### src/rtl/fetch_exec_sequencer_if.sv
// Control bundle between the fetch/execute sequencer and the datapath it steers.
// The sequencer side is the master: it consumes status inputs and drives enables/selects.
interface fetch_exec_sequencer_if;
    logic        run;
    logic [31:0] IR;
    logic        MFC;
    logic        cond_true;

    logic        IRE;
    logic        MDRE;
    logic        MARE;
    logic        PCE;
    logic        nPCE;
    logic        PSRE;
    logic        RFE;
    logic        MFA;
    logic [1:0]  MAR_SEL;
    logic [1:0]  MDR_SEL;
    logic [1:0]  nPC_SEL;
    logic [1:0]  ALU_SEL;
    logic [1:0]  CIN_SEL;
    logic [1:0]  RC_SEL;
    logic        RA_SEL;
    logic        MOP_SEL;
    logic        AOP_SEL;
    logic [5:0]  OP1;
    logic [3:0]  state;
    logic        mem_err;

    modport master (
        input  run, IR, MFC, cond_true,
        output IRE, MDRE, MARE, PCE, nPCE, PSRE, RFE, MFA,
               MAR_SEL, MDR_SEL, nPC_SEL, ALU_SEL, CIN_SEL, RC_SEL,
               RA_SEL, MOP_SEL, AOP_SEL, OP1, state, mem_err
    );

    modport slave (
        output run, IR, MFC, cond_true,
        input  IRE, MDRE, MARE, PCE, nPCE, PSRE, RFE, MFA,
               MAR_SEL, MDR_SEL, nPC_SEL, ALU_SEL, CIN_SEL, RC_SEL,
               RA_SEL, MOP_SEL, AOP_SEL, OP1, state, mem_err
    );
endinterface

### src/rtl/fetch_exec_sequencer.sv
// Moore control sequencer: fetch, decode and execute ALU, load/store and branch
// instructions, with a memory-wait timeout that parks the machine in ERROR.
module fetch_exec_sequencer (
    input  logic                          Clk,
    input  logic                          Clr,
    fetch_exec_sequencer_if.master        bus
);
    typedef enum logic [3:0] {
        RESET_ST   = 4'd0,
        FETCH_ADDR = 4'd1,
        FETCH_MEM  = 4'd2,
        FETCH_IR   = 4'd3,
        DECODE     = 4'd4,
        EXEC_ALU   = 4'd5,
        MEM_ADDR   = 4'd6,
        STORE_DATA = 4'd7,
        MEM_ACCESS = 4'd8,
        LOAD_WB    = 4'd9,
        BRANCH     = 4'd10,
        UPDATE_PC  = 4'd11,
        ERROR      = 4'd15
    } state_t;

    state_t     state_q, state_d;
    logic [3:0] wcnt_q, wcnt_d;
    logic [3:0] wcnt_inc;
    logic       in_wait;
    logic       timeout;
    logic       is_store;
    logic       unused_ir;

    assign is_store  = bus.IR[21];
    assign unused_ir = ^{bus.IR[29:25], bus.IR[20:14], bus.IR[12:0]};
    assign in_wait   = (state_q == FETCH_MEM) || (state_q == MEM_ACCESS);
    assign wcnt_inc  = wcnt_q + 4'd1;
    // A completing MFC takes priority over the count reaching its limit.
    assign timeout   = !bus.MFC && (wcnt_inc == 4'd15);

    // Outside the wait states the counter sits at zero, which clears it on entry.
    always_comb begin
        wcnt_d = 4'd0;
        if (in_wait) begin
            wcnt_d = bus.MFC ? wcnt_q : wcnt_inc;
        end
    end

    always_comb begin
        state_d = state_q;
        case (state_q)
            RESET_ST:   state_d = FETCH_ADDR;
            FETCH_ADDR: if (bus.run) state_d = FETCH_MEM;
            FETCH_MEM: begin
                if (bus.MFC)      state_d = FETCH_IR;
                else if (timeout) state_d = ERROR;
            end
            FETCH_IR:   state_d = DECODE;
            DECODE: begin
                case (bus.IR[31:30])
                    2'b10:   state_d = EXEC_ALU;
                    2'b11:   state_d = MEM_ADDR;
                    2'b00:   state_d = (bus.IR[24:22] == 3'b010) ? BRANCH : UPDATE_PC;
                    default: state_d = UPDATE_PC;
                endcase
            end
            EXEC_ALU:   state_d = UPDATE_PC;
            MEM_ADDR:   state_d = is_store ? STORE_DATA : MEM_ACCESS;
            STORE_DATA: state_d = MEM_ACCESS;
            MEM_ACCESS: begin
                if (bus.MFC)      state_d = is_store ? UPDATE_PC : LOAD_WB;
                else if (timeout) state_d = ERROR;
            end
            LOAD_WB:    state_d = UPDATE_PC;
            BRANCH:     state_d = FETCH_ADDR;
            UPDATE_PC:  state_d = FETCH_ADDR;
            ERROR:      state_d = ERROR;
            default:    state_d = RESET_ST;
        endcase
    end

    always_ff @(posedge Clk or posedge Clr) begin
        if (Clr) begin
            state_q <= RESET_ST;
            wcnt_q  <= 4'd0;
        end else begin
            state_q <= state_d;
            wcnt_q  <= wcnt_d;
        end
    end

    assign bus.state = state_q;

    // Output decode from the registered state; reset forces RESET_ST and thus idle outputs.
    always_comb begin
        bus.IRE     = 1'b1;
        bus.MDRE    = 1'b1;
        bus.MARE    = 1'b1;
        bus.PCE     = 1'b1;
        bus.nPCE    = 1'b1;
        bus.PSRE    = 1'b1;
        bus.RFE     = 1'b1;
        bus.MFA     = 1'b0;
        bus.MAR_SEL = 2'd0;
        bus.MDR_SEL = 2'd0;
        bus.nPC_SEL = 2'd0;
        bus.ALU_SEL = 2'd0;
        bus.CIN_SEL = 2'd0;
        bus.RC_SEL  = 2'd0;
        bus.RA_SEL  = 1'b0;
        bus.MOP_SEL = 1'b0;
        bus.AOP_SEL = 1'b0;
        bus.OP1     = 6'h00;
        bus.mem_err = 1'b0;
        case (state_q)
            FETCH_ADDR: begin
                if (bus.run) begin
                    bus.MAR_SEL = 2'd1;
                    bus.MARE    = 1'b0;
                end
            end
            FETCH_MEM: begin
                bus.MOP_SEL = 1'b1;
                bus.OP1     = 6'h08;
                bus.MFA     = 1'b1;
                bus.MDR_SEL = 2'd0;
                bus.MDRE    = ~bus.MFC;
            end
            FETCH_IR: bus.IRE = 1'b0;
            EXEC_ALU: begin
                bus.RA_SEL  = 1'b0;
                bus.ALU_SEL = {1'b0, bus.IR[13]};
                bus.AOP_SEL = 1'b0;
                bus.CIN_SEL = 2'd2;
                bus.RC_SEL  = 2'd0;
                bus.RFE     = 1'b0;
                bus.PSRE    = ~bus.IR[23];
            end
            MEM_ADDR: begin
                bus.RA_SEL  = 1'b0;
                bus.ALU_SEL = {1'b0, bus.IR[13]};
                bus.AOP_SEL = 1'b1;
                bus.OP1     = 6'h00;
                bus.MAR_SEL = 2'd0;
                bus.MARE    = 1'b0;
            end
            STORE_DATA: begin
                bus.RA_SEL  = 1'b1;
                bus.MDR_SEL = 2'd1;
                bus.MDRE    = 1'b0;
            end
            MEM_ACCESS: begin
                bus.MOP_SEL = 1'b0;
                bus.MFA     = 1'b1;
                if (!is_store) begin
                    bus.MDR_SEL = 2'd0;
                    bus.MDRE    = ~bus.MFC;
                end
            end
            LOAD_WB: begin
                bus.CIN_SEL = 2'd3;
                bus.RC_SEL  = 2'd0;
                bus.RFE     = 1'b0;
            end
            BRANCH: begin
                bus.PCE     = 1'b0;
                bus.nPCE    = 1'b0;
                bus.nPC_SEL = bus.cond_true ? 2'd2 : 2'd0;
            end
            UPDATE_PC: begin
                bus.nPC_SEL = 2'd0;
                bus.PCE     = 1'b0;
                bus.nPCE    = 1'b0;
            end
            ERROR: bus.mem_err = 1'b1;
            default: ;
        endcase
    end
endmodule

### src/flat_wrapper.sv
// flat-port wrapper written by rule: the top's interface ports become plain ports
module fetch_exec_sequencer_flat 
  (Clk, Clr, bus_run, bus_IR, bus_MFC, bus_cond_true, bus_IRE, bus_MDRE, bus_MARE, bus_PCE, bus_nPCE, bus_PSRE, bus_RFE, bus_MFA, bus_MAR_SEL, bus_MDR_SEL, bus_nPC_SEL, bus_ALU_SEL, bus_CIN_SEL, bus_RC_SEL, bus_RA_SEL, bus_MOP_SEL, bus_AOP_SEL, bus_OP1, bus_state, bus_mem_err);
  fetch_exec_sequencer_if bus_i ();
  input  logic Clk;
  input  logic Clr;
  input wire logic [$bits(bus_i.run)-1:0] bus_run;
  input wire logic [$bits(bus_i.IR)-1:0] bus_IR;
  input wire logic [$bits(bus_i.MFC)-1:0] bus_MFC;
  input wire logic [$bits(bus_i.cond_true)-1:0] bus_cond_true;
  output wire logic [$bits(bus_i.IRE)-1:0] bus_IRE;
  output wire logic [$bits(bus_i.MDRE)-1:0] bus_MDRE;
  output wire logic [$bits(bus_i.MARE)-1:0] bus_MARE;
  output wire logic [$bits(bus_i.PCE)-1:0] bus_PCE;
  output wire logic [$bits(bus_i.nPCE)-1:0] bus_nPCE;
  output wire logic [$bits(bus_i.PSRE)-1:0] bus_PSRE;
  output wire logic [$bits(bus_i.RFE)-1:0] bus_RFE;
  output wire logic [$bits(bus_i.MFA)-1:0] bus_MFA;
  output wire logic [$bits(bus_i.MAR_SEL)-1:0] bus_MAR_SEL;
  output wire logic [$bits(bus_i.MDR_SEL)-1:0] bus_MDR_SEL;
  output wire logic [$bits(bus_i.nPC_SEL)-1:0] bus_nPC_SEL;
  output wire logic [$bits(bus_i.ALU_SEL)-1:0] bus_ALU_SEL;
  output wire logic [$bits(bus_i.CIN_SEL)-1:0] bus_CIN_SEL;
  output wire logic [$bits(bus_i.RC_SEL)-1:0] bus_RC_SEL;
  output wire logic [$bits(bus_i.RA_SEL)-1:0] bus_RA_SEL;
  output wire logic [$bits(bus_i.MOP_SEL)-1:0] bus_MOP_SEL;
  output wire logic [$bits(bus_i.AOP_SEL)-1:0] bus_AOP_SEL;
  output wire logic [$bits(bus_i.OP1)-1:0] bus_OP1;
  output wire logic [$bits(bus_i.state)-1:0] bus_state;
  output wire logic [$bits(bus_i.mem_err)-1:0] bus_mem_err;
  assign bus_i.run = bus_run;
  assign bus_i.IR = bus_IR;
  assign bus_i.MFC = bus_MFC;
  assign bus_i.cond_true = bus_cond_true;
  assign bus_IRE = bus_i.IRE;
  assign bus_MDRE = bus_i.MDRE;
  assign bus_MARE = bus_i.MARE;
  assign bus_PCE = bus_i.PCE;
  assign bus_nPCE = bus_i.nPCE;
  assign bus_PSRE = bus_i.PSRE;
  assign bus_RFE = bus_i.RFE;
  assign bus_MFA = bus_i.MFA;
  assign bus_MAR_SEL = bus_i.MAR_SEL;
  assign bus_MDR_SEL = bus_i.MDR_SEL;
  assign bus_nPC_SEL = bus_i.nPC_SEL;
  assign bus_ALU_SEL = bus_i.ALU_SEL;
  assign bus_CIN_SEL = bus_i.CIN_SEL;
  assign bus_RC_SEL = bus_i.RC_SEL;
  assign bus_RA_SEL = bus_i.RA_SEL;
  assign bus_MOP_SEL = bus_i.MOP_SEL;
  assign bus_AOP_SEL = bus_i.AOP_SEL;
  assign bus_OP1 = bus_i.OP1;
  assign bus_state = bus_i.state;
  assign bus_mem_err = bus_i.mem_err;
  fetch_exec_sequencer u_core (.Clk(Clk), .Clr(Clr), .bus(bus_i));
endmodule
### config.mk
export PLATFORM = ihp-sg13g2
export DESIGN_NAME = fetch_exec_sequencer_flat
export DESIGN_NICKNAME = d
export VERILOG_FILES = /design/src/rtl/fetch_exec_sequencer_if.sv /design/src/rtl/fetch_exec_sequencer.sv /design/src/flat_wrapper.sv
export SDC_FILE = /design/constraint.sdc
export NUM_CORES = 1
export LEC_CHECK = 0
export BUFFER_PORTS_ARGS = -buffer_cell sg13g2_buf_2
export CORE_AREA = 22 22 85 88
export DETAILED_ROUTE_END_ITERATION = 10
export DIE_AREA = 0 0 107 110
export PLACE_DENSITY = 0.83
export REMOVE_ABC_BUFFERS = 1
export SYNTH_ARGS = -nofsm -noshare
export SYNTH_HDL_FRONTEND = slang
export SYNTH_SLANG_ARGS = --single-unit
### constraint.sdc
create_clock -name Clk -period 0.8 [get_ports Clk]
set_input_delay 0.16 -clock Clk [delete_from_list [all_inputs] [get_ports Clk]]
set_output_delay 0.16 -clock Clk [all_outputs]
set_load 0.01 [all_outputs]
**Word level (Yosys, flattened, before mapping)**

Cells that the tools add are included.

- Add/subtract/negate cells: 1
- Equal/unequal tests: 18
- Multiplexer cells: 32
- Bitwise operators: 2
- Reduce and logical (&&, ||, !) cells: 10

Operators with widths:

| operator | number |
|---|---|
| $pmux 4 s10 | 1 |
| $mux 4 | 8 |
| $eq 4x4->1 const B | 6 |
| $eq 4x3->1 const B | 4 |
| $mux 1 | 15 |
| $pmux 4 s3 | 1 |
| $eq 4x2->1 const B | 2 |
| $mux 2 | 4 |
| $reduce_or 2->1 | 4 |
| $add 4x1->4 const B | 1 |
| $eq 2x2->1 const B | 2 |
| $eq 4x1->1 const B | 1 |
| $logic_not 4->1 | 1 |
| $ne 2x2->1 const B | 2 |
| $pmux 2 s2 | 1 |
| $eq 3x2->1 const B | 1 |
| $pmux 1 s3 | 1 |
| $reduce_or 3->1 | 1 |
| $logic_not 2->1 | 1 |
| $not 1->1 | 2 |
| $pmux 1 s2 | 1 |
| $logic_and 1x1->1 | 1 |
| $logic_not 1->1 | 1 |
| $logic_or 1x1->1 | 1 |

- Bits in registers: 8
- Bits of input ports: 37
- Output and inout bits: 34
- Word-level logic and storage cells: 65

**Logic depth before layout (Yosys ltp)**

Gate-level depths: netlist of run 1.

- Depth in word-level cells: 6
- Depth in mapped cells: 6
- Depth with buffers taken out: 5

**Least setup slack after synthesis of run 1**

OpenSTA, ideal clock, no wires.

- Path kind: reg-to-output
- From: register u_core.state_q[2] (netlist: u_core.bus.state[2])
- To: output bus_MDR_SEL[0]
- Arrival: 734 ps
- Slack: -94 ps
- Stages on the path, launching flop included: 4
- Path through: dfrbpq_1 -> nor2b_1 -> and3_1 -> buf_1

- Longest elaborated chain between the ends: 2

Ends and longest elaborated chain:

| item | line | source |
|---|---|---|
| start, declared | fetch_exec_sequencer.sv:24 | `state_t state_q, state_d;` |
| start signal, assigned | fetch_exec_sequencer.sv:85 | `state_q <= state_d;` |
| $eq 4x3->1 | fetch_exec_sequencer.sv:113 | `case (state_q)` |
| $mux 1 | - |  |
| end, declared | flat_wrapper.sv:20 | `output wire logic [$bits(bus_i.MDR_SEL)-1:0] bus_MDR_SEL;` |

No other way between the ends.

**Worst setup path after layout of run 1**

- From: register u_core.state_q[3] (netlist: u_core.bus.state[3])
- To: output bus_MFA

- Longest elaborated chain between the ends: 3
- Elaborated cells on any way between the ends: 4
- Those cells by class: eq/ne: 2; mux: 1; reduce/logical: 1

Ends and longest elaborated chain:

| item | line | source |
|---|---|---|
| $eq 4x4->1 or $eq 4x2->1 (tied branches) | fetch_exec_sequencer.sv:113 |  |
| $reduce_or 2->1 (no source line) * | - |  |
| $mux 1 * | fetch_exec_sequencer.sv:113 |  |
| end, declared | flat_wrapper.sv:18 | `output wire logic [$bits(bus_i.MFA)-1:0] bus_MFA;` |

Mark *: on every way between the ends. The rest lies on a longest branch, timed or not.

==> results_dict.tcl, run 1 <==
set metrics [dict create \
    status "complete, but fails checks" \
    violations "setup timing" \
    core_um2 4040 \
    p_switching_mw 1.13 \
    cts_sinks 8 \
    hold_class "input pin to flop" \
    wl_per_cell_um 20.6 \
    p_per_area_nw_per_um2 1380 \
    cp_max_fo 6 \
    clockRootBuffer "buf_2" \
    antenna_left 0 \
    slew-limit-headroom 0.914 \
    switching_share 0.375 \
    min_to "u_core.bus.state[1]" \
    hold_path_depth 3 \
    drv_fanout 0 \
    netlist_area_um2 1400 \
    dp.final_hpwl_um 3080 \
    wl_metal4_um 47 \
    timing.hold.ws_ns 0.193 \
    cts-hold-fix-buffers 0 \
    die_area_um2 11800 \
    cp_cell_sequence "buf_1 -> xnor2_1 -> nand2b_2 -> inv_2 -> buf_8" \
    finalCritPeriodShare 1.24 \
    rsz0062_at_grt "yes" \
    seq_area_frac_synth 0.280 \
    place_congestion 0.537 \
    place_inst 172 \
    cp_slowest_stage_delay_ns 0.22 \
    worst_pin_slew_ns 0.215 \
    ios 71 \
    grt_antenna_before_repair 0 \
    postSynthAreaPerCell_um2 12.4 \
    multi_input_area_um2 838 \
    reg2regPathDepth 6 \
    n_fill_cell 246 \
    yosysWarnings 1 \
    maxSlewViolCount 0 \
    path_buf_inv 3 \
    regArea_um2 399 \
    fp.dieH_um 110 \
    start_util 0.346 \
    drt-pass1-iter-count 4 \
    r2r_start "u_core.bus.state[2]" \
    first_iter_violations 41 \
    syn_to_final_growth_pct 56.9 \
    cts_buffers 3 \
    combPwrFrac 0.681 \
    grt_max_degree 9 \
    r2r_end "u_core.bus.state[1]" \
    diodes 0 \
    finalSetupViolCount 27 \
    setup_ws_ns -0.193 \
    crit_family "flip-flops" \
    num_tap_cells 0 \
    cts_max_level 1 \
    pwr-share-seq 0.266 \
    crit_required_ns 0.64 \
    r2r_setup_slack_ns -0.17 \
    vias_per_cell 4.91 \
    worst-setup-path-type "flop to output port" \
    worstSetupEndpointType "output port" \
    cts_tree "built" \
    first_global_vias 938 \
    clk_path_buf_depth 2 \
    synth_seq_cells 8 \
    rows 17 \
    vias 943 \
    clkLatencyLatePin_ns 0.16 \
    port_buffers 34 \
    hp-start "bus_run" \
    fin_setup_tns_ns -3.63 \
    arrival_ns 0.83 \
    yosys.cell_types.count 28 \
    maxCapViolCount 0 \
    drive_gt1_frac 0.438 \
    start_kind "flop" \
    metal2Wirelength_um 2260 \
    leakagePower_nw 129 \
    clk_pin_slew_ns 0.05 \
    synthCells 113 \
    final.setup_skew_ns 0.00700 \
    layout.nets 231 \
    fmax_mhz 1010 \
    fin_crit_ns 0.993 \
    vdd_ir_drop_max_v 0.0124 \
    final_cells 192 \
    clkPwrFrac 0.053 \
    startpoint "u_core.bus.state[3]" \
    cpMaxStageDelayCell "dfrbpq_2" \
    die_w_um 107 \
    grt_first_pass_wirelength_um 5960 \
    metal3_length_um 1650 \
    wl_um 3960 \
    grt_overflow 0 \
    hold_viol_final 0 \
    grt.total_usage 0.0462 \
    intPower_mw 1.89 \
    drc 0 \
]
==> area by class of cell <==
class | count | share of cell area
inverter | 8 | 0.0215
timing repair buffer | 84 | 0.366
sequential | 8 | 0.182
clock buffer | 3 | 0.0124
tie | 11 | 0.0364
multi-input combinational | 78 | 0.382
==> through the flow <==
step | total power, mW | utilization | area [um^2] | setup slack (ns)
2_1_floorplan | 1.56 | - | 1270 | -0.181
3_3_place_gp | 2.29 | 0.458 | 1850 | -0.0965
3_5_place_dp | 2.32 | 0.458 | 1850 | -0.112
4_1_cts | 2.78 | 0.511 | 2060 | -0.208
5_1_grt | 3.22 | 0.543 | 2200 | -0.255
6_report | 3.02 | 0.543 | 2200 | -0.193
==> state kept, by name (all words and copies together), names as in the netlist <==
register	count
u_core.bus.state	4
u_core.wcnt_q	4
==> logic make-up after synthesis <==
kind of cell,count (synthesis),share of synthesized area
other,1,0.00519
AND/OR/NAND/NOR,54,0.357
XOR/XNOR,4,0.0415
flip-flops,8,0.280
buffers and inverters,26,0.174
AO/OA/AOI/OAI,20,0.143
==> synthesized netlist by cell type <==
cell / count / area (um^2)
buf_1: 14 / 102
nor2_1: 10 / 72.6
a21oi_1: 8 / 72.6
dfrbpq_1: 8 / 392
inv_1: 8 / 43.5
nand2_1: 8 / 58.1
nand2b_1: 8 / 72.6
a22oi_1: 5 / 54.2
nand3_1: 5 / 45.4
nor3_1: 5 / 45.4
o21ai_1: 5 / 45.4
and2_1: 4 / 36.3
nor2b_1: 4 / 36.3
nand4_1: 3 / 32.7
buf_4: 2 / 29.0
nand2b_2: 2 / 29.0
xnor2_1: 2 / 29.0
xor2_1: 2 / 29.0
a21o_1: 1 / 12.7
a21oi_2: 1 / 14.5
and3_1: 1 / 12.7
and4_2: 1 / 16.3
buf_16: 1 / 45.4
buf_8: 1 / 23.6
nor2_2: 1 / 10.9
nor4_2: 1 / 21.8
or2_1: 1 / 9.07
tielo: 1 / 7.26
==> worst reg2reg max path, delay by kind of cell, from the launching register on <==
family | cells | stage delay, ns
buffers and inverters | 2 | 0.20
and+or+nand+nor | 2 | 0.26
DFF | 1 | 0.21
AOI/OAI and AO/OA | 2 | 0.17
==> power groups by stage <==
stage	logic (mW)	registers (mW)	clock network, mW
floorplan	0.682	0.876	0
global placement	1.50	0.790	0
detailed placement	1.52	0.794	0
CTS	1.82	0.803	0.160
global route	2.22	0.822	0.176
finish	2.06	0.803	0.160
==> placed cells by master (no fill, tap or decap), types with 4 or more instances in the layout <==
master and count:
a21oi_1 6, a22oi_1 5, and2_1 4, buf_1 31, buf_2 48, buf_8 6, dfrbpq_1 4, dfrbpq_2 4
inv_1 6, nand2_1 6, nand2b_1 5, nand2b_2 5, nand3_1 5, nor2_1 6, nor2_2 5, nor3_2 4
o21ai_1 5, tielo 11
==> how the worst max path moves through the flow <==
stage	end	slack, ns	depth (start not counted)
finish	bus_MFA	-0.19	5
global route	bus_RFE	-0.26	6
CTS	bus_MARE	-0.21	5
detailed placement	u_core.bus.state[1]	-0.11	6
global placement	u_core.bus.state[1]	-0.1	6
floorplan	bus_MARE	-0.18	4
==> what timing repair did <==
item / in CTS / in global routing
hold endpoints to repair: 0 / 0
pin swaps: 10 / 7
setup buffers: 13 / 7
endpoints found under the setup margin: 26 / 29
gates resized for setup: 25 / 14
==> metal layers <==
layer / global-route usage / up-vias / share of wire
Metal4: 0 / 0 / 0.012
Metal3: 0.0717 / 14 / 0.42
Metal1: - / 515 / -
Metal5: 0 / - / 0
Metal2: 0.118 / 414 / 0.57
Note: power is estimated with default switching activity, not from simulation.
==> inputs of run 2 (changes only) <==
--- a/config.mk
+++ b/config.mk
@@ -11,6 +11,7 @@
 export DIE_AREA = 0 0 107 110
 export PLACE_DENSITY = 0.83
 export REMOVE_ABC_BUFFERS = 1
+export SKIP_CTS_REPAIR_TIMING = 1
 export SYNTH_ARGS = -nofsm -noshare
 export SYNTH_HDL_FRONTEND = slang
 export SYNTH_SLANG_ARGS = --single-unit
==> run 2 against run 1 <==
The flow still finishes with violations (setup timing). Sequential cell count is the same. Global-route usage shrank 0.40 points. Wire length shrank 1.5%. Hold slack lost 0.0020 ns. Clock-buffer cell count is the same. Non-clock buffer count is the same. Sequential power is essentially flat. Total power shrank 1.2%. Die area is the same. Critical path depth grew 1. Sequential share of layout area grew 0.11 points. Cell count is the same.
==> results_dict.tcl, run 2 (synthesized netlist as in run 1, its figures left out) <==
set metrics [dict create \
    status "complete, but fails checks" \
    violations "setup timing" \
    crit_required_ns 0.64 \
    r2r_setup_slack_ns -0.19 \
    pwr-share-seq 0.269 \
    start_util 0.346 \
    first_iter_violations 52 \
    fp.dieH_um 110 \
    worst_path_most_repeated_cell "buf_2" \
    clkPwrFrac 0.053 \
    combPwrFrac 0.678 \
    drt-pass1-iter-count 4 \
    drv_fanout 0 \
    vdd_ir_drop_max_v 0.00596 \
    crit_family "buffers and inverters" \
    p_switching_mw 1.13 \
    intPower_mw 1.86 \
    r2r_end "u_core.bus.state[1]" \
    first_global_vias 851 \
    grt_overflow 0 \
    fin_setup_tns_ns -3.87 \
    n_fill_cell 258 \
    path_buf_inv 3 \
    maxSlewViolCount 0 \
    num_tap_cells 0 \
    finalSetupViolCount 27 \
    die_area_um2 11800 \
    clk_path_buf_depth 2 \
    vias 935 \
    drive_gt1_frac 0.422 \
    finalCritPeriodShare 1.27 \
    wl_um 3900 \
    rows 17 \
    wl_per_cell_um 20.3 \
    clkLatencyLatePin_ns 0.15 \
    hold_viol_final 0 \
    clk_pin_slew_ns 0.04 \
    port_buffers 34 \
    syn_to_final_growth_pct 56.0 \
    vias_per_cell 4.87 \
    leakagePower_nw 127 \
    cp_slowest_stage_delay_ns 0.21 \
    drc 0 \
    layout_common_cells "46 x buf_2, 34 x buf_1, 11 x tielo" \
    cts_sinks 8 \
    dp.final_hpwl_um 3080 \
    antenna_left 0 \
    slew-limit-headroom 0.913 \
    maxCapViolCount 0 \
    grt_max_degree 9 \
    grt_antenna_before_repair 0 \
    fmax_mhz 982 \
    hold_path_depth 3 \
    worstSetupEndpointType "output port" \
    final_common_cell "buf_2" \
    core_um2 4040 \
    switching_share 0.378 \
    die_w_um 107 \
    final_core_util 0.540 \
    grt.total_usage 0.0422 \
    cts_tree "built" \
    rsz0062_at_grt "yes" \
    cts_max_level 1 \
    cp_cell_sequence "nand2b_1 -> buf_2 -> buf_2 -> nor2_1 -> nand2_1 -> buf_2" \
    fin_crit_ns 1.02 \
    start_kind "flop" \
    cpMaxStageDelayCell "dfrbpq_2" \
    final.setup_skew_ns 0.00419 \
    place_congestion 0.537 \
    cp_max_fo 5 \
    setup_ws_ns -0.219 \
    ios 71 \
    reg2regPathDepth 8 \
    p_per_area_nw_per_um2 1370 \
    cts_buffers 3 \
    r2r_start "u_core.bus.state[1]" \
    min_to "u_core.bus.state[1]" \
    worst_pin_slew_ns 0.219 \
    worst-setup-path-type "flop to output port" \
    diodes 0 \
    arrival_ns 0.86 \
    hp-start "bus_run" \
    layout.nets 231 \
    clockRootBuffer "buf_2" \
    hold_class "input pin to flop" \
    grt_first_pass_wirelength_um 5410 \
]
==> run 2: final cells by class <==
| class | instances | area (um^2) | share of cell area |
|---|---|---|---|
| Tie cell | 11 | 79.8 | 0.0366 |
| Sequential cell | 8 | 399 | 0.183 |
| Timing Repair Buffer | 84 | 793 | 0.363 |
| Multi-Input combinational cell | 78 | 836 | 0.383 |
| Clock buffer | 3 | 27.2 | 0.0125 |
| Inverter | 8 | 47.2 | 0.0216 |
==> run 2: per-stage QoR <==
step           instance area [um^2]  power, mW  hold slack [ns]  instances  worst slack (ns)
4_1_cts                        1880       2.47            0.189        175            -0.262
3_3_place_gp                   1850       2.29            0.288        172           -0.0965
3_5_place_dp                   1850       2.32            0.304        172            -0.112
2_1_floorplan                  1270       1.56            0.257        105            -0.181
5_1_grt                        2180       3.17            0.194        192            -0.268
6_report                       2180       2.99            0.191        192            -0.219
==> run 2: worst max path at each step <==
stage | start | endpoint | slack [ns] | depth (start not counted)
floorplan | u_core.bus.state[0] | bus_MARE | -0.18 | 4
global placement | u_core.bus.state[1] | u_core.bus.state[1] | -0.1 | 6
detailed placement | u_core.bus.state[1] | u_core.bus.state[1] | -0.11 | 6
CTS | u_core.bus.state[1] | bus_PSRE | -0.26 | 6
global route | u_core.bus.state[1] | bus_MARE | -0.27 | 6
finish | u_core.bus.state[1] | bus_PSRE | -0.22 | 6
==> run 2: layer usage <==
metal   vias to the layer above  GRT usage  wire (um)
Metal3                       17     0.0672       1640
Metal2                      400      0.106       2190
Metal1                      518          -          -
Metal5                        -          0          0
Metal4                        0          0         70
==> run 2: worst min-delay path, stage by stage <==
cell,delay [ns]
buf_2,0.07
inv_1,0.03
a22oi_1,0.05
==> run 2: power by group through the flow <==
stage          sequential, mW  clock (mW)  combinational, mW
6_report                0.804       0.158               2.02
5_1_grt                 0.815       0.176               2.18
4_1_cts                 0.786       0.160               1.53
3_5_place_dp            0.794           0               1.52
3_3_place_gp            0.790           0               1.50
2_1_floorplan           0.876           0              0.682
==> inputs of run 3 (changes only) <==
--- a/config.mk
+++ b/config.mk
@@ -9,9 +9,10 @@
 export CORE_AREA = 22 22 85 88
 export DETAILED_ROUTE_END_ITERATION = 10
 export DIE_AREA = 0 0 107 110
-export PLACE_DENSITY = 0.83
+export PLACE_DENSITY_LB_ADDON = 0.12
 export REMOVE_ABC_BUFFERS = 1
 export SKIP_CTS_REPAIR_TIMING = 1
+export SLEW_MARGIN = 20
 export SYNTH_ARGS = -nofsm -noshare
 export SYNTH_HDL_FRONTEND = slang
 export SYNTH_SLANG_ARGS = --single-unit
==> run 3 against run 2 <==
The run still ends with setup timing unresolved. Largest cell class unchanged. Clock-buffer cell count stayed put. Highest routed layer unchanged. Via count down 4.7%. Cell count is 3.1% lower.
==> results_dict.tcl, run 3 (synthesized netlist as in run 1, its figures left out) <==
set metrics [dict create \
    status "complete, but fails checks" \
    violations "setup timing" \
    cts_buffers 3 \
    syn_to_final_growth_pct 59.4 \
    clk_pin_slew_ns 0.05 \
    finalSetupViolCount 27 \
    diodes 0 \
    grt_max_degree 9 \
    cp_slowest_stage_delay_ns 0.22 \
    drc 0 \
    cp_max_fo 6 \
    finalCritPeriodShare 1.24 \
    place_inst 165 \
    maxCapViolCount 0 \
    grt.total_usage 0.0438 \
    drt-pass1-iter-count 4 \
    startpoint "u_core.bus.state[1]" \
    wl_metal4_um 21 \
    ios 71 \
    hold_class "input pin to flop" \
    num_tap_cells 0 \
    cts_tree "built" \
    fin_setup_tns_ns -3.78 \
    layout.nets 225 \
    core_um2 4040 \
    fmax_mhz 1010 \
    slew-limit-headroom 0.911 \
    antenna_left 0 \
    fp.dieH_um 110 \
    clk_path_buf_depth 2 \
    worstSetupEndpointType "output port" \
    start_util 0.346 \
    wl_um 3990 \
    place_congestion 0.534 \
    cts_max_level 1 \
    grt_antenna_before_repair 0 \
    final.setup_skew_ns 0.000123 \
    first_global_vias 872 \
    final_cells 186 \
    grt_first_pass_wirelength_um 5540 \
    cp_cell_sequence "buf_1 -> xnor2_1 -> nand2b_2 -> inv_4 -> buf_8" \
    arrival_ns 0.83 \
    r2r_start "u_core.bus.state[2]" \
    r2r_setup_slack_ns -0.18 \
    crit_family "flip-flops" \
    wl_per_cell_um 21.4 \
    worst-setup-path-type "flop to output port" \
    grt_overflow 0 \
    dp.final_hpwl_um 3250 \
    hold_viol_final 0 \
    start_kind "flop" \
    rows 17 \
    vias 891 \
    p_per_area_nw_per_um2 1420 \
    total_power_mw 3.16 \
    worst_pin_slew_ns 0.223 \
    hp-start "bus_run" \
    metal2Wirelength_um 2300 \
    rsz0062_at_grt "yes" \
    metal3_length_um 1670 \
    setup_ws_ns -0.192 \
    clockRootBuffer "buf_2" \
    vdd_ir_drop_max_v 0.0180 \
    cpMaxStageDelayCell "dfrbpq_2" \
    final_common_cell "buf_2" \
    cts_sinks 8 \
    port_buffers 34 \
    clkLatencyLatePin_ns 0.15 \
    vias_per_cell 4.79 \
    leakagePower_nw 129 \
    die_w_um 107 \
    fin_crit_ns 0.992 \
    layout_common_cells "39 x buf_2, 30 x buf_1, 12 x buf_8, 11 x tielo" \
    maxSlewViolCount 0 \
    die_area_um2 11800 \
    first_iter_violations 37 \
    drive_gt1_frac 0.435 \
    path_buf_inv 3 \
    crit_required_ns 0.64 \
    drv_fanout 0 \
]
-- run 3: stage by stage --
step                hold slack, ns   util  area (um^2)  worst slack (ns)
finish                       0.181  0.552         2230            -0.192
CTS                          0.183  0.458         1850            -0.293
global placement             0.288  0.451         1820            -0.113
global route                 0.173  0.552         2230            -0.256
detailed placement           0.297  0.451         1820            -0.128
floorplan                    0.257      -         1270            -0.181
-- run 3: cell type report --
class                      count  area [um^2]
fill                         241         1810
multi-input combinational     78          846
timing repair buffer          78          827
sequential                     8          399
tie                           11         79.8
inverter                       8         50.8
clock buffer                   3         27.2
-- run 3: worst register-to-register path, stage delays in order, from the launching register on --
cell and delay [ns]:
dfrbpq_2 0.22, buf_8 0.09, nand2b_2 0.15, buf_2 0.11, nor4_2 0.12, a22oi_1 0.08
a22oi_1 0.09
-- run 3: routing by layer --
metal   vias up  share of wire  global-route usage
Metal1      505              -                   -
Metal2      380           0.58               0.109
Metal3        6           0.42              0.0701
Metal4        0         0.0053                   0
Metal5        -              0                   0
-- run 3: where the power goes --
group | total [mW] | switching (mW) | internal [mW]
Sequential | 0.814 | 0.0940 | 0.720
Clock | 0.157 | 0.0825 | 0.0740
Combinational | 2.19 | 0.976 | 1.22
-- run 3: worst paths after layout --
path / endpoint / cells past startpoint
setup / recovery: bus_MFA / 5
hold / removal: u_core.bus.state[1] / 3
setup reg to reg: u_core.bus.state[1] / 6
hold reg to reg: u_core.wcnt_q[0] / 2
max in group asynchronous: u_core.wcnt_q[0] / 2
min in group asynchronous: u_core.bus.state[0] / 2
